[config.mk]
export PLATFORM = asap7
export DESIGN_NAME = conv_frame_sequencer
export DESIGN_NICKNAME = d
export VERILOG_FILES = /design/src/rtl/conv_pkg.sv /design/src/rtl/conv_valid_pipe.sv /design/src/rtl/conv_frame_sequencer.sv
export SDC_FILE = /design/constraint.sdc
export NUM_CORES = 1
export LEC_CHECK = 0
export BUFFER_PORTS_ARGS = -buffer_cell BUFx2_ASAP7_75t_R
export CORE_AREA = 1 1 9.8 12.1
export CORNER = BC
export DETAILED_ROUTE_END_ITERATION = 10
export DIE_AREA = 0 0 10.8 13.1
export PLACE_DENSITY_LB_ADDON = 0.25
export REMOVE_ABC_BUFFERS = 1
export SYNTH_ARGS = -nofsm -noshare
export SYNTH_HDL_FRONTEND = slang
export SYNTH_SLANG_ARGS = --single-unit
[constraint.sdc]
# times in ps, capacitances in fF
create_clock -name i_clk -period 530 [get_ports i_clk]
set_input_delay 26.5 -clock i_clk [delete_from_list [all_inputs] [get_ports i_clk]]
set_output_delay 26.5 -clock i_clk [all_outputs]
set_load 3 [all_outputs]
[src/rtl/conv_pkg.sv]
// Shared definitions for the convolution frame sequencer.
// Holds the default layer geometry, the sequencer state type and the derived
// output-map size. NUM_FILTERS sizes nothing in the sequencer. It is kept here
// so that post-processing can import it from the same place.
package conv_pkg;

  localparam int unsigned IMG_W       = 28;
  localparam int unsigned IMG_H       = 28;
  localparam int unsigned KERNEL      = 5;
  localparam int unsigned PIPE_LAT    = 4;
  localparam int unsigned NUM_FILTERS = 6;

  localparam int unsigned OUT_W = IMG_W - KERNEL + 1;
  localparam int unsigned OUT_H = IMG_H - KERNEL + 1;

  typedef enum logic [1:0] {
    IDLE,
    STREAM,
    DRAIN,
    DONE
  } seq_state_t;

endpackage

[src/rtl/conv_valid_pipe.sv]
// Enable-gated valid shift register that mirrors the conv MAC pipeline.
// Ports:
//   clk_i, rst_ni  : clock and asynchronous active-low reset
//   en_i           : pipeline clock enable; stages only move when high
//   valid_i        : stage-0 input (window accepted this cycle)
//   valid_o        : last stage (MAC result valid)
//   empty_next_o   : no stage will hold a valid after the coming edge
module conv_valid_pipe #(
  parameter int unsigned Depth = 4
) (
  input  logic clk_i,
  input  logic rst_ni,
  input  logic en_i,
  input  logic valid_i,
  output logic valid_o,
  output logic empty_next_o
);

  logic [Depth-1:0] stage_q, stage_d;

  always_comb begin
    stage_d = stage_q;
    if (en_i) begin
      stage_d = (stage_q << 1) | Depth'(valid_i);
    end
  end

  always_ff @(posedge clk_i or negedge rst_ni) begin
    if (!rst_ni) begin
      stage_q <= '0;
    end else begin
      stage_q <= stage_d;
    end
  end

  assign valid_o      = stage_q[Depth-1];
  // Looks at the next-state contents so that the drain can finish in the same
  // edge that retires the last result.
  assign empty_next_o = ~|stage_d;

endmodule

[src/rtl/conv_frame_sequencer.sv]
// Frame sequencer for one convolution layer over one input frame.
// It gates input FIFO pops and line-buffer shifts. It tracks the row and
// column of every consumed pixel and flags pixels that complete a KxK window.
// It carries window validity through the MAC pipeline and stalls the
// datapath whenever post-processing holds off a result.
// Ports:
//   i_clk, i_rst         : clock and asynchronous active-low reset
//   i_start              : frame start pulse; only honoured while idle
//   i_feat_valid         : input FIFO has a pixel (first-word fall-through)
//   o_feat_rd_en         : FIFO pop request
//   o_shift_en           : line buffer shift, one per consumed pixel
//   o_win_valid          : consumed pixel completes a window
//   o_pipe_en            : MAC pipeline clock enable
//   o_out_valid          : result valid; i_out_ready accepts it
//   o_out_row/o_out_col  : output-map coordinate of the current result
//   o_frame_last         : current result is the last one of the frame
//   o_busy, o_done       : frame in progress / one-cycle completion pulse
// Optional build macro CONV_SEQ_STATS_EN adds two saturating 32-bit counters:
//   o_stall_cycles (busy cycles with the pipe stalled) and
//   o_bubble_cycles (stream cycles that requested a pixel but got none).
module conv_frame_sequencer #(
  parameter int unsigned IMG_W    = conv_pkg::IMG_W,
  parameter int unsigned IMG_H    = conv_pkg::IMG_H,
  parameter int unsigned KERNEL   = conv_pkg::KERNEL,
  parameter int unsigned PIPE_LAT = conv_pkg::PIPE_LAT
) (
  input  logic                     i_clk,
  input  logic                     i_rst,
  input  logic                     i_start,
  input  logic                     i_feat_valid,
  output logic                     o_feat_rd_en,
  output logic                     o_shift_en,
  output logic                     o_win_valid,
  output logic                     o_pipe_en,
  output logic                     o_out_valid,
  input  logic                     i_out_ready,
  output logic [$clog2(IMG_H)-1:0] o_out_row,
  output logic [$clog2(IMG_W)-1:0] o_out_col,
  output logic                     o_frame_last,
  output logic                     o_busy,
  output logic                     o_done
`ifdef CONV_SEQ_STATS_EN
  ,
  output logic [31:0]              o_stall_cycles,
  output logic [31:0]              o_bubble_cycles
`endif
);

  import conv_pkg::*;

  localparam int unsigned RowW = $clog2(IMG_H);
  localparam int unsigned ColW = $clog2(IMG_W);

  localparam logic [RowW-1:0] LastRow    = RowW'(IMG_H - 1);
  localparam logic [ColW-1:0] LastCol    = ColW'(IMG_W - 1);
  localparam logic [RowW-1:0] WinRow     = RowW'(KERNEL - 1);
  localparam logic [ColW-1:0] WinCol     = ColW'(KERNEL - 1);
  localparam logic [RowW-1:0] OutLastRow = RowW'(IMG_H - KERNEL);
  localparam logic [ColW-1:0] OutLastCol = ColW'(IMG_W - KERNEL);

  seq_state_t state_q, state_d;

  logic [RowW-1:0] row_q, row_d, out_row_q, out_row_d;
  logic [ColW-1:0] col_q, col_d, out_col_q, out_col_d;

  logic pipe_en, consume, win_valid, out_valid, out_accept;
  logic start_frame, last_pixel, pipe_empty_next;

  // ---------------------------------------------------------------------------
  // Valid pipe tracking the MAC datapath
  // ---------------------------------------------------------------------------
  conv_valid_pipe #(
    .Depth (PIPE_LAT)
  ) u_valid_pipe (
    .clk_i        (i_clk),
    .rst_ni       (i_rst),
    .en_i         (pipe_en),
    .valid_i      (win_valid),
    .valid_o      (out_valid),
    .empty_next_o (pipe_empty_next)
  );

  // ---------------------------------------------------------------------------
  // FSM: state register
  // ---------------------------------------------------------------------------
  always_ff @(posedge i_clk or negedge i_rst) begin
    if (!i_rst) begin
      state_q <= IDLE;
    end else begin
      state_q <= state_d;
    end
  end

  // ---------------------------------------------------------------------------
  // FSM: next state
  // ---------------------------------------------------------------------------
  always_comb begin
    state_d = state_q;
    case (state_q)
      IDLE:    if (i_start) state_d = STREAM;
      STREAM:  if (consume && last_pixel) state_d = DRAIN;
      DRAIN:   if (pipe_empty_next) state_d = DONE;
      DONE:    state_d = IDLE;
      default: state_d = IDLE;
    endcase
  end

  // ---------------------------------------------------------------------------
  // FSM: outputs and datapath strobes
  // ---------------------------------------------------------------------------
  always_comb begin
    // A held result freezes the whole datapath, FIFO reads included.
    pipe_en      = !out_valid || i_out_ready;
    start_frame  = (state_q == IDLE) && i_start;
    o_feat_rd_en = (state_q == STREAM) && pipe_en;
    consume      = o_feat_rd_en && i_feat_valid;
    last_pixel   = (row_q == LastRow) && (col_q == LastCol);
    win_valid    = consume && (row_q >= WinRow) && (col_q >= WinCol);
    out_accept   = out_valid && i_out_ready;

    o_shift_en   = consume;
    o_win_valid  = win_valid;
    // Forced low while reset is asserted so that every output reads 0.
    o_pipe_en    = pipe_en && i_rst;
    o_out_valid  = out_valid;
    o_out_row    = out_row_q;
    o_out_col    = out_col_q;
    o_frame_last = out_valid && (out_row_q == OutLastRow) && (out_col_q == OutLastCol);
    o_busy       = (state_q == STREAM) || (state_q == DRAIN);
    o_done       = (state_q == DONE);
  end

  // ---------------------------------------------------------------------------
  // Input pixel and output result coordinate counters
  // ---------------------------------------------------------------------------
  always_comb begin
    row_d     = row_q;
    col_d     = col_q;
    out_row_d = out_row_q;
    out_col_d = out_col_q;

    if (start_frame) begin
      row_d     = '0;
      col_d     = '0;
      out_row_d = '0;
      out_col_d = '0;
    end else begin
      if (consume) begin
        if (col_q == LastCol) begin
          col_d = '0;
          row_d = (row_q == LastRow) ? '0 : row_q + RowW'(1);
        end else begin
          col_d = col_q + ColW'(1);
        end
      end
      if (out_accept) begin
        if (out_col_q == OutLastCol) begin
          out_col_d = '0;
          out_row_d = (out_row_q == OutLastRow) ? '0 : out_row_q + RowW'(1);
        end else begin
          out_col_d = out_col_q + ColW'(1);
        end
      end
    end
  end

  always_ff @(posedge i_clk or negedge i_rst) begin
    if (!i_rst) begin
      row_q     <= '0;
      col_q     <= '0;
      out_row_q <= '0;
      out_col_q <= '0;
    end else begin
      row_q     <= row_d;
      col_q     <= col_d;
      out_row_q <= out_row_d;
      out_col_q <= out_col_d;
    end
  end

`ifdef CONV_SEQ_STATS_EN
  // ---------------------------------------------------------------------------
  // Saturating performance counters
  // ---------------------------------------------------------------------------
  logic [31:0] stall_q, stall_d, bubble_q, bubble_d;

  always_comb begin
    stall_d  = stall_q;
    bubble_d = bubble_q;
    if (start_frame) begin
      stall_d  = '0;
      bubble_d = '0;
    end else begin
      if (o_busy && !pipe_en && (stall_q != '1)) begin
        stall_d = stall_q + 32'd1;
      end
      if (o_feat_rd_en && !i_feat_valid && (bubble_q != '1)) begin
        bubble_d = bubble_q + 32'd1;
      end
    end
  end

  always_ff @(posedge i_clk or negedge i_rst) begin
    if (!i_rst) begin
      stall_q  <= '0;
      bubble_q <= '0;
    end else begin
      stall_q  <= stall_d;
      bubble_q <= bubble_d;
    end
  end

  assign o_stall_cycles  = stall_q;
  assign o_bubble_cycles = bubble_q;
`endif

endmodule

== After elaboration in Yosys (flattened, before gate mapping) ==
Index checks and enable logic that the tools add are counted.
Operators by class
  $mul: 0
  add/subtract/negate cells: 4
  mux-type cells: 19
  equality and inequality tests: 10
  order comparisons: 2
  bitwise logic cells: 1
  divide/modulo/power cells: 0
  reductions and logical operators: 23
  shift-type cells: 0
Operators by type and width (count)
  two-way mux 5 bit: 14
  adder 5 x 1 -> 5 bit (second input constant): 4
  equality test 5 bit (second input constant): 4
  logical AND 1 bit: 11
  >= comparator 5 x 3 -> 1 bit (second input constant): 2
  case mux 2 bit (4 select lines): 1
  nonzero test 2 bit: 4
  two-way mux 2 bit: 3
  != test 2 bit (second input constant): 3
  equality test 2 bit (second input constant): 2
  two-way mux 4 bit: 1
  OR 4 x 1 -> 4 bit: 1
  AND reduction 2 bit: 2
  OR reduction 4 bit: 1
  AND reduction 3 bit: 1
  equality test 2 x 1 -> 1 bit (second input constant): 1
  logical NOT 2 bit: 1
  logical OR 1 bit: 2
  logical NOT 1 bit: 1
Word-level totals
  output and inout bits: 18
  memories kept: 0
  input bits: 5
  bits in latches: 0
  memory bits (writable): 0
  memory bits (read-only): 0
  bits in registers: 26
  logic and storage cells: 65

== Depth between registers and ports, before layout ==
Gate-level depths: netlist (run 1).
  word-level depth: 11
  gate-level depth with buffers: 7
  mapped depth without buffers: 5

== Hierarchy ==
From an unflattened synthesis (run 1), not the netlist that was laid out.
Second synthesis, totals
  cell total of the unflattened synthesis: 161
  area, all modules: 22.395 sq um
By module, submodules not included
  conv_frame_sequencer: times used 1, area each 19.435 sq um, cells each 141, sequential area each 8.340 sq um
  conv_valid_pipe: times used 1, area each 2.960 sq um, cells each 20, sequential area each 1.516 sq um

== Least setup slack after synthesis (run 1) ==
No wires, ideal clock.
  path type: register to register
  start point: register u_valid_pipe.stage_q[3]
  end point: register row_q[2]
  stages on the path, launching flop included: 7
  arrival time: 183.0 ps
  period minus slack after synthesis: 197.6 ps
  library setup time: 14.7 ps
  path buffers: 1
  required time: 515.3 ps
  slack: 332.4 ps
  cell sequence: DFFASRHQNx1 -> NOR2x2 -> OR4x2 -> INVx4 -> BUFx12f -> AND5x1 -> OA21x2
On the way
  cells in the longest elaborated chain, start to end: 6
RTL lines
  start, declared: RTL line conv_valid_pipe.sv:19  | logic [Depth-1:0] stage_q, stage_d;
  start signal, assigned: RTL line conv_valid_pipe.sv:32  | stage_q <= stage_d;
  logical NOT 1 bit: RTL line conv_frame_sequencer.sv:113  | pipe_en = !out_valid || i_out_ready;
  logical OR 1 bit: RTL line conv_frame_sequencer.sv:113
  logical AND 1 bit: RTL line conv_frame_sequencer.sv:115  | o_feat_rd_en = (state_q == STREAM) && pipe_en;
  logical AND 1 bit: RTL line conv_frame_sequencer.sv:116  | consume = o_feat_rd_en && i_feat_valid;
  via o_shift_en: RTL line conv_frame_sequencer.sv:32  | output logic o_shift_en,
  nonzero test 2 bit (no line)
  AND reduction 2 bit (no line)
  end signal, assigned: RTL line conv_frame_sequencer.sv:174  | row_q <= row_d;
  end, declared: RTL line conv_frame_sequencer.sv:63  | logic [RowW-1:0] row_q, row_d, out_row_q, out_row_d;
The timed path passes the listed nets, and every way through them passes these cells.
A chain may end at the register's enable or synchronous reset.

== Worst setup path after layout (run 1) ==
  start point: register out_col_q[0], in the netlist o_out_col[0]
  end point: output port o_frame_last
On the way
  cells in the longest elaborated chain, start to end: 2
RTL lines
  start, declared: RTL line conv_frame_sequencer.sv:64  | logic [ColW-1:0] col_q, col_d, out_col_q, out_col_d;
  start signal, assigned: RTL line conv_frame_sequencer.sv:177  | out_col_q <= out_col_d;
  equality test 5 bit: RTL line conv_frame_sequencer.sv:128  | o_frame_last = out_valid && (out_row_q == OutLastRow) && (out_col_q == OutLastCol);
  logical AND 1 bit: RTL line conv_frame_sequencer.sv:128
  end, declared: RTL line conv_frame_sequencer.sv:39  | output logic o_frame_last,
Every way passes these cells.

==> run_results.csv, run 1 <==
group,metric,value,unit
cts,cts_root_buf,"BUFx4",
placement,routabilityCongestion,0.4901,
status,status,"complete, no violations",
job,timing.max_cap.violations,0,
cts,clk_pin_slew,21,ps
setup_path,crit_type,"flop to output port",
setup_path,critPathMaxFanout,10,
setup_path,critPathBufInv,1,
yosys,ys_seq_elements,26,
cts,cts_tree,"done",
pwr,p_leak,12.72,nW
sta,rsz0062_at_grt,"no",
sta,period_needed,242.2,ps
die,pin_count,23,
global_route,grt_pass1_vias,1554,
pwr,comb_power_share,0.441,
yosys,yosys-top-cells-area,"DFFASRHQNx1, OA21x2, INVx1",
setup_path,worst_path_largest_cell_delay,53,ps
cts,insertion_delay,41,ps
global_route,grt_max_degree,28,
finish,finalNetCount,212,
setup_path,cp_data_arrival_time,216,ps
finish,drive_gt1_frac,0.2913,
cts,cts_made_buffers,3,
yosys,synth_ff_type,"DFFASRHQNx1",
sta,fmax,4.129,GHz
sta,period_share,0.4570,
detailed_routing,firstDrtPassIters,2,
pwr,netSwitchingFraction,0.4011,
die,die_width,10.80,um
pwr,seqPwrFrac,0.411,
sta,hold_viol,0,
placement,port_buffers,22,
sta,setup_tns,0,ps
pwr,internal_power,0.1813,mW
yosys,synth_area,22.32,sq um
detailed_routing,wirelength,440,um
setup_path,worst_path_max_delay_cell,"DFFASRHQNx1",
setup_path,crit_chain,"NOR2x1 > AND4x1 > AND5x1 > BUFx2",
detailed_routing,drt_iter0_drc,66,
setup_path,required,503,ps
pwr,clock_power_share,0.149,
sta,finClkSkew,3.310,ps
detailed_routing,postRouteAntennaNets,0,
cts,cts_max_path_buffers,2,
placement,place_hpwl,322.3,um
die,dieArea,141.5,sq um
yosys,synth_top_area_cell,"DFFASRHQNx1",
detailed_routing,wl_per_cell,1.538,um
setup_path,critPathLaunchType,"flop",
pwr,p_switching,0.1214,mW
sta,max_slew_margin,0.6174,
global_route,grt_first_pass_wirelength,717,um
cts,ctsResizeCount,0,
sta,slew_viol_final,0,
global_route,overflow,0,
pwr,ir_worst_vdd,2371,uV
detailed_routing,route.vias.total,1607,
cts,cts_sinks,26,
yosys,synth.avg_cell_area,0.1395,sq um
die,start_util,0.2363,
pwr,p_per_area,11110,nW/um^2
detailed_routing,drc,0,
yosys,syn_inst,160,
setup_path,crit_path_end_kind,"output port",
die,core-area,94.48,sq um
sta,setup_violations,0,
yosys,yosysSeqAreaShare,0.4415,
hold_path,hold_class,"primary input to asynchronous set/reset pin",
detailed_routing,vias_per_cell,5.619,
die,die_y,13.10,um
sta,hold_slack,7.655,ps
setup_path,critical_path.top_delay_family,"simple AND/OR/NAND/NOR gates",
global_route,grt_usage,0.03941,
yosys,synth-async-reset-ratio,1.000,
finish,area_growth,22.08,%
yosys,yosysWarnings,1,
die,core.rowCount,40,
sta,tightest_slew,122.4,ps
finish,final_core_util,0.2884,
yosys,synth_top_area_share,0.4415,
cts,htreeDepth,1,
yosys,yosys.cell_types.count,33,
finish,antenna-diode-count,0,
==> per-layer routing <==
metal  part of all wire  vias up  global-route usage  wire [um]
M5               0.0091        0            0.008103          4
M6                    0        0                   0          0
M1                    -      628                   -          -
M4                0.070        7             0.01233         31
M3                 0.49       67             0.07919        214
M2                 0.43      905             0.09258        189
M7                    0        -                   0          0
==> repair_timing <==
action	CTS	global route
hold endpoints to repair	16	0
hold buffers	1	0
setup buffers	0	0
==> cells in the mapped netlist (2+ instances only) <==
master,n
AND4x1,7
INVx1,24
NAND2x1,6
OA211x2,2
AO21x1,9
OR3x1,10
OAI21x1,2
XNOR2x2,2
AOI21x1,5
AND2x2,9
OA21x2,11
AND3x1,10
NOR2x1,4
OR2x2,2
AO32x1,3
AND5x1,7
OR5x1,3
DFFASRHQNx1,26
BUFx3,2
BUFx2,3
==> sequential cells by signal, indices dropped and copies added, names as in the netlist <==
register              count
u_valid_pipe.stage_q      4
state_q                   2
row_q                     5
o_out_col                 5
o_out_row                 5
col_q                     5
==> per-stage QoR <==
step           cell area [sq um]  instances  setup WS, ps  total power, mW
2_1_floorplan              22.76        179         333.0           0.2303
3_3_place_gp               26.70        281         317.3           0.2608
3_5_place_dp               26.70        281         315.8           0.2600
4_1_cts                    27.25        286         288.2           0.3046
5_1_grt                    27.25        286         282.0           0.3149
6_report                   27.25        286         287.8           0.3027
==> power groups by stage <==
stage	clock network [mW]	registers, mW	logic, mW
4_1_cts	0.0461	0.124	0.134
6_report	0.0450	0.124	0.133
3_5_place_dp	0	0.126	0.134
2_1_floorplan	0	0.123	0.107
3_3_place_gp	0	0.127	0.134
5_1_grt	0.0478	0.127	0.141
==> cell type report <==
type / count / area, sq um
Inverter: 26 / 1.196
Timing Repair Buffer: 23 / 1.677
Tie cell: 26 / 1.137
Tap cell: 80 / 2.333
Fill cell: 458 / 67.23
Sequential cell: 26 / 9.856
Multi-Input combinational cell: 101 / 10.57
Clock buffer: 4 / 0.4811
==> logic make-up (layout without fill, tap and decap cells) <==
logic type,Yosys count,in the layout,share of synthesized area
simple gates,63,63,0.2756
compound gates,35,35,0.1764
buf+inv,32,53,0.08295
flops,26,26,0.4415
xor+xnor,3,3,0.02155
other cells,1,26,0.001960
==> cell usage in the layout, fill, tap and decap left out, types with 3 or more instances in the layout <==
cell type / Yosys / final
AND2x2: 9 / 9
BUFx4: 0 / 3
OR3x1: 10 / 10
DFFASRHQNx1: 26 / 26
AO21x1: 9 / 9
OR5x1: 3 / 3
NAND2x1: 6 / 6
BUFx2: 3 / 23
AND4x1: 7 / 7
AO32x1: 3 / 3
INVx1: 24 / 24
NOR2x1: 4 / 4
OA21x2: 11 / 11
AND3x1: 10 / 10
TIEHIx1: 1 / 26
AOI21x1: 5 / 5
AND5x1: 7 / 7
==> path summary, 6_finish.rpt <==
kind | startpoint | depth (start not counted) | to | slack, ps
max | o_out_col[0] | 4 | o_frame_last | 288
min | i_rst | 2 | o_out_col[1] | 8
max reg2reg | state_q[0] | 4 | row_q[3] | 311
min reg2reg | u_valid_pipe.stage_q[2] | 1 | u_valid_pipe.stage_q[3] | 39
max in group asynchronous | i_rst | 2 | state_q[1] | 503
min in group i_clk | i_out_ready | 3 | u_valid_pipe.stage_q[3] | 14
(Power assumes the default switching activity.)
==> run 2, diff against run 1 <==
==> constraint.sdc (replaced) <==
# times in ps, capacitances in fF
create_clock -name i_clk -period 220 [get_ports i_clk]
set_input_delay 11 -clock i_clk [delete_from_list [all_inputs] [get_ports i_clk]]
set_output_delay 11 -clock i_clk [all_outputs]
set_load 3 [all_outputs]
==> run 2 against run 1 <==
Compared with the run above: clock skew decreased by 0.19 ps; worst setup slack worse by 280 ps; highest routed layer unchanged; non-clock buffer count up 13; sequential cell count is the same.
==> run_results.csv, run 2 (synthesis results as in run 1) <==
group,metric,value,unit
die,start_util,0.2363,
detailed_routing,route.vias.total,1650,
setup_path,crit_type,"flop to output port",
die,pin_count,23,
pwr,power,0.7471,mW
setup_path,critical_path.top_delay_family,"flip-flops",
detailed_routing,postRouteAntennaNets,0,
setup_path,crit_path_end_kind,"output port",
detailed_routing,wirelength,467,um
hold_path,hold_class,"primary input to asynchronous set/reset pin",
sta,max_slew_margin,0.7311,
setup_path,critPathMaxFanout,9,
pwr,netSwitchingFraction,0.3979,
cts,cts_root_buf,"BUFx4",
detailed_routing,wl_per_cell,1.562,um
die,die_width,10.80,um
pwr,internal_power,0.4498,mW
die,die_y,13.10,um
detailed_routing,dr_wl_m3,241,um
sta,period_needed,212.8,ps
detailed_routing,m4_wirelength,32,um
sta,fmax,4.699,GHz
finish,drive_gt1_frac,0.3379,
pwr,clock_power_share,0.146,
placement,pre_cts_ws,31.78,ps
cts,clk_pin_slew,21,ps
finish,finalNetCount,225,
setup_path,critPathBufInv,2,
cts,cts_max_path_buffers,2,
setup_path,regToRegStartpoint,"col_q[0]",
detailed_routing,firstDrtPassIters,2,
sta,period_share,0.9672,
finish,layout.cells.most_common_list,"DFFASRHQNx1, TIEHIx1, BUFx2",
cts,cts_tree,"done",
placement,place_hpwl,343.7,um
sta,rsz0062_at_grt,"yes",
setup_path,worst_path_max_delay_cell,"DFFASRHQNx1",
detailed_routing,drc,0,
cts,cts_sinks,26,
sta,finClkSkew,3.124,ps
global_route,grt_max_degree,27,
sta,setup_violations,0,
global_route,grt_pass1_vias,1542,
pwr,comb_power_share,0.461,
finish,area_growth,27.04,%
die,core-area,94.48,sq um
sta,tightest_slew,86.05,ps
pwr,ir_worst_vdd,4339,uV
pwr,seqPwrFrac,0.392,
cts,htreeDepth,1,
detailed_routing,m2_length,189,um
detailed_routing,vias_per_cell,5.518,
setup_path,worst_path_largest_cell_delay,67,ps
job,timing.max_cap.violations,0,
placement,routabilityCongestion,0.5159,
die,core.rowCount,40,
sta,setup_ws,7.208,ps
pwr,p_per_area,26340,nW/um^2
global_route,grt_first_pass_wirelength,745,um
setup_path,cp_data_arrival_time,202,ps
sta,hold_viol,0,
pwr,p_switching,0.2973,mW
pwr,p_leak,14.07,nW
setup_path,crit_chain,"OR4x2 > BUFx3 > NOR2x1 > BUFx2",
setup_path,crit_start,"state_q[0]",
setup_path,required,209,ps
placement,port_buffers,22,
finish,antenna-diode-count,0,
setup_path,critPathLaunchType,"flop",
status,status,"complete, no violations",
die,dieArea,141.5,sq um
sta,slew_viol_final,0,
detailed_routing,drt_iter0_drc,44,
cts,insertion_delay,42,ps
finish,fill_cells,470,
finish,multiInputGateArea,10.59,sq um
cts,cts_made_buffers,3,
finish,seqCellArea,9.856,sq um
global_route,grt_usage,0.04166,
global_route,overflow,0,
## run 2: cell type report
type	count	area share
multi-input combinational	101	0.3733
tap	80	0.08226
tie	26	0.04010
clock buffer	4	0.01697
sequential	26	0.3476
timing repair buffer	36	0.09769
inverter	26	0.04216
## run 2: final timing paths
| check | end | slack [ps] | cells past startpoint |
|---|---|---|---|
| setup / recovery | o_win_valid | 7 | 4 |
| hold / removal | o_out_col[0] | 6 | 3 |
| setup reg to reg | state_q[0] | 30 | 4 |
| hold reg to reg | u_valid_pipe.stage_q[3] | 40 | 1 |
| max in group asynchronous | col_q[2] | 197 | 3 |
| min in group i_clk | u_valid_pipe.stage_q[2] | 10 | 4 |
## run 2: routing by layer
metal  GRT usage  share of wire  up-vias
M1             -              -      654
M6             0              0        0
M3       0.08651           0.52       63
M4       0.01263          0.069        7
M7             0              0        -
M5      0.008103         0.0064        0
M2       0.09528           0.40      926
## run 2: worst min-delay path: stages
cell and delay (ps):
BUFx2 10, BUFx2 12, BUFx2 41
## run 2: power groups by stage
stage / Clock, mW / Combinational [mW] / Sequential, mW
2_1_floorplan: 0 / 0.258 / 0.297
3_3_place_gp: 0 / 0.335 / 0.301
3_5_place_dp: 0 / 0.334 / 0.301
4_1_cts: 0.113 / 0.346 / 0.294
5_1_grt: 0.118 / 0.363 / 0.298
6_report: 0.109 / 0.345 / 0.293
## run 2: timing repair
| item | in CTS | in global routing |
|---|---|---|
| setup buffers | 1 | 6 |
| endpoints found under the hold margin | 30 | 0 |
| pin swaps | 0 | 1 |
| setup endpoints to repair | 2 | 2 |
| hold buffers | 4 | 0 |
| gates resized for setup | 1 | 0 |
## run 2: metrics by stage
step             util  std cells  setup TNS, ps  hold WS [ps]  area, sq um
5_1_grt        0.3002        299        -0.5651         5.585        28.36
2_1_floorplan       -        179              0        -5.904        22.76
3_3_place_gp   0.2853        284              0         28.79        26.96
4_1_cts        0.2946        293              0         7.098        27.83
3_5_place_dp   0.2853        284              0         28.87        26.96
6_report       0.3002        299              0         5.669        28.36
==> run 3, diff against run 2 <==
--- a/config.mk
+++ b/config.mk
@@ -5,11 +5,12 @@
 export SDC_FILE = /design/constraint.sdc
 export NUM_CORES = 1
 export LEC_CHECK = 0
+export ABC_AREA = 1
 export BUFFER_PORTS_ARGS = -buffer_cell BUFx2_ASAP7_75t_R
-export CORE_AREA = 1 1 9.8 12.1
+export CORE_AREA = 1 1 10.4 12.9
 export CORNER = BC
 export DETAILED_ROUTE_END_ITERATION = 10
-export DIE_AREA = 0 0 10.8 13.1
+export DIE_AREA = 0 0 11.4 13.9
 export PLACE_DENSITY_LB_ADDON = 0.25
 export REMOVE_ABC_BUFFERS = 1
 export SYNTH_ARGS = -nofsm -noshare
==> run 3 against run 2 <==
Compared with the run above: utilization is 1.1 points lower; largest cell class unchanged; register-to-register slack hardly changed; via count is 2.1% lower; sequential share of layout area is 3.3 points lower.
==> run_results.csv, run 3 <==
group,metric,value,unit
placement,pre_cts_ws,30.91,ps
detailed_routing,wl_per_cell,1.306,um
global_route,overflow,0,
detailed_routing,m2_length,176,um
yosys,synth-async-reset-ratio,1.000,
yosys,synth_top_area_share,0.3850,
yosys,yosys.cell_types.count,26,
sta,rsz0062_at_grt,"no",
yosys,synth_commonest_cells,"NAND2x1, INVx1, DFFASRHQNx1",
sta,hold_viol,0,
setup_path,crit_type,"flop to output port",
cts,cts_max_path_buffers,2,
yosys,synth.avg_cell_area,0.1347,sq um
die,start_util,0.2360,
finish,area_growth,22.33,%
placement,port_buffers,22,
detailed_routing,postRouteAntennaNets,0,
pwr,p_leak,15.90,nW
finish,final_core_util,0.2887,
global_route,grt_usage,0.03515,
sta,period_needed,209.1,ps
global_route,grt_max_degree,27,
detailed_routing,dr_wl_m3,220,um
die,core-area,108.5,sq um
detailed_routing,drt_iter0_drc,39,
yosys,synth_ff_type,"DFFASRHQNx1",
sta,setup_tns,0,ps
finish,layout_commonest_cell,"NAND2x1",
die,core.rowCount,43,
setup_path,cp_data_arrival_time,198,ps
detailed_routing,m4_wirelength,19,um
cts,cts_made_buffers,3,
pwr,ir_worst_vdd,4698,uV
pwr,p_per_area,25670,nW/um^2
sta,max_slew_margin,0.8041,
finish,seqCellArea,9.856,sq um
job,timing.max_cap.violations,0,
cts,insertion_delay,42,ps
cts,cts_tree,"done",
detailed_routing,wirelength,431,um
setup_path,crit_path_end_kind,"output port",
detailed_routing,route.vias.total,1616,
hold_path,hold_class,"primary input to flop",
placement,place_hpwl,344.5,um
global_route,grtUsagem4,0.008920,
yosys,yosysMostFrequentCell,"NAND2x1",
yosys,yosysWarnings,1,
status,status,"complete, no violations",
sta,setup_violations,0,
global_route,use_m2,0.07626,
finish,multiInputGateArea,13.72,sq um
yosys,yosys-top-cells-area,"DFFASRHQNx1, NAND2x1, NOR2x1",
placement,routabilityCongestion,0.4974,
setup_path,required,209,ps
finish,finalNetCount,250,
setup_path,critPathMaxFanout,6,
global_route,top_usage_layer,"M2",
cts,cts_root_buf,"BUFx4",
detailed_routing,firstDrtPassIters,2,
cts,ctsResizeCount,0,
yosys,synth_top_area_cell,"DFFASRHQNx1",
die,pin_count,23,
die,die_y,13.90,um
sta,fmax,4.782,GHz
yosys,syn_inst,190,
finish,layout.cells.most_common_list,"NAND2x1, INVx1, DFFASRHQNx1, TIEHIx1, BUFx2",
global_route,grt_pass1_vias,1588,
sta,tightest_slew,62.70,ps
sta,period_share,0.9505,
cts,cts_sinks,26,
detailed_routing,vias_per_cell,4.897,
yosys,yosysSeqAreaShare,0.3850,
yosys,synth_area,25.60,sq um
detailed_routing,drc,0,
yosys,ys_seq_elements,26,
die,dieArea,158.5,sq um
global_route,grt_first_pass_wirelength,736,um
finish,fill_cells,551,
finish,antenna-diode-count,0,
finish,drive_gt1_frac,0.2582,
sta,slew_viol_final,0,
sta,finClkSkew,3.189,ps
cts,clk_pin_slew,22,ps
setup_path,critPathLaunchType,"flop",
global_route,use_m3,0.07311,
sta,setup_ws,10.89,ps
die,die_width,11.40,um
cts,htreeDepth,1,
-- run 3: cell types whose count changed after synthesis, sizes merged, moves of 7 or more --
cell	delta
OR3	-10
INV	+7
XOR2	+7
AND5	-7
OAI21	+12
OA21	-8
NAND2	+38
NOR2	+17
-- run 3: kinds of logic after synthesis --
logic type,Yosys count,synth area share
DFF,26,0.3850
buffers and inverters,36,0.07745
and+or+nand+nor,84,0.3263
AOI/OAI and AO/OA,33,0.1469
other,1,0.001708
xor gates and xnor gates,10,0.06264
-- run 3: area by class of cell --
| type | count | area share |
|---|---|---|
| Timing Repair Buffer | 28 | 0.06611 |
| Tie cell | 26 | 0.03631 |
| Inverter | 33 | 0.04935 |
| Multi-Input combinational cell | 127 | 0.4381 |
| Clock buffer | 4 | 0.01536 |
| Sequential cell | 26 | 0.3147 |
| Tap cell | 86 | 0.08007 |
-- run 3: path summary, 6_finish.rpt --
check | endpoint | startpoint | depth (start not counted) | slack [ps]
hold / removal | state_q[0] | i_start | 4 | 0.3
setup reg to reg | row_q[3] | state_q[1] | 7 | 28
max in group asynchronous | u_valid_pipe.stage_q[3] | i_rst | 4 | 194
hold reg to reg | u_valid_pipe.stage_q[3] | u_valid_pipe.stage_q[2] | 1 | 42
setup / recovery | o_win_valid | state_q[1] | 4 | 11
min in group asynchronous | o_out_row[3] | i_rst | 4 | 9
-- run 3: worst max-delay path, cell delays in order, from the launching register on --
cell,delay [ps]
DFFASRHQNx1,64
NAND2x2,25
NOR3x1,24
AND2x2,24
BUFx2,17
-- run 3: per-layer routing --
metal,share of wire,vias up
M1,-,671
M2,0.41,890
M3,0.51,39
M4,0.044,16
M5,0.032,0
M6,0,0
M7,0,-
-- run 3: timing repair --
item | in CTS | in global routing
hold buffers | 3 | 1
setup buffers | 0 | 0
endpoints found under the hold margin | 29 | 3
-- run 3: through the flow --
stage	cell area, sq um	std cells	hold slack (ps)	total power [mW]
floorplan	26.26	212	-5.904	0.6353
detailed placement	30.55	322	34.62	0.7036
finish	31.32	330	0.3200	0.8040
global placement	30.55	322	34.08	0.7050
CTS	31.24	329	0.4108	0.8148
global route	31.32	330	1.100	0.8424
-- run 3: report_power, final --
part | internal, mW | switching (mW) | leakage, nW | total, mW
registers | 0.224 | 0.0661 | 2.85 | 0.290
logic | 0.178 | 0.226 | 12.7 | 0.404
clock network | 0.0535 | 0.0563 | 0.381 | 0.110
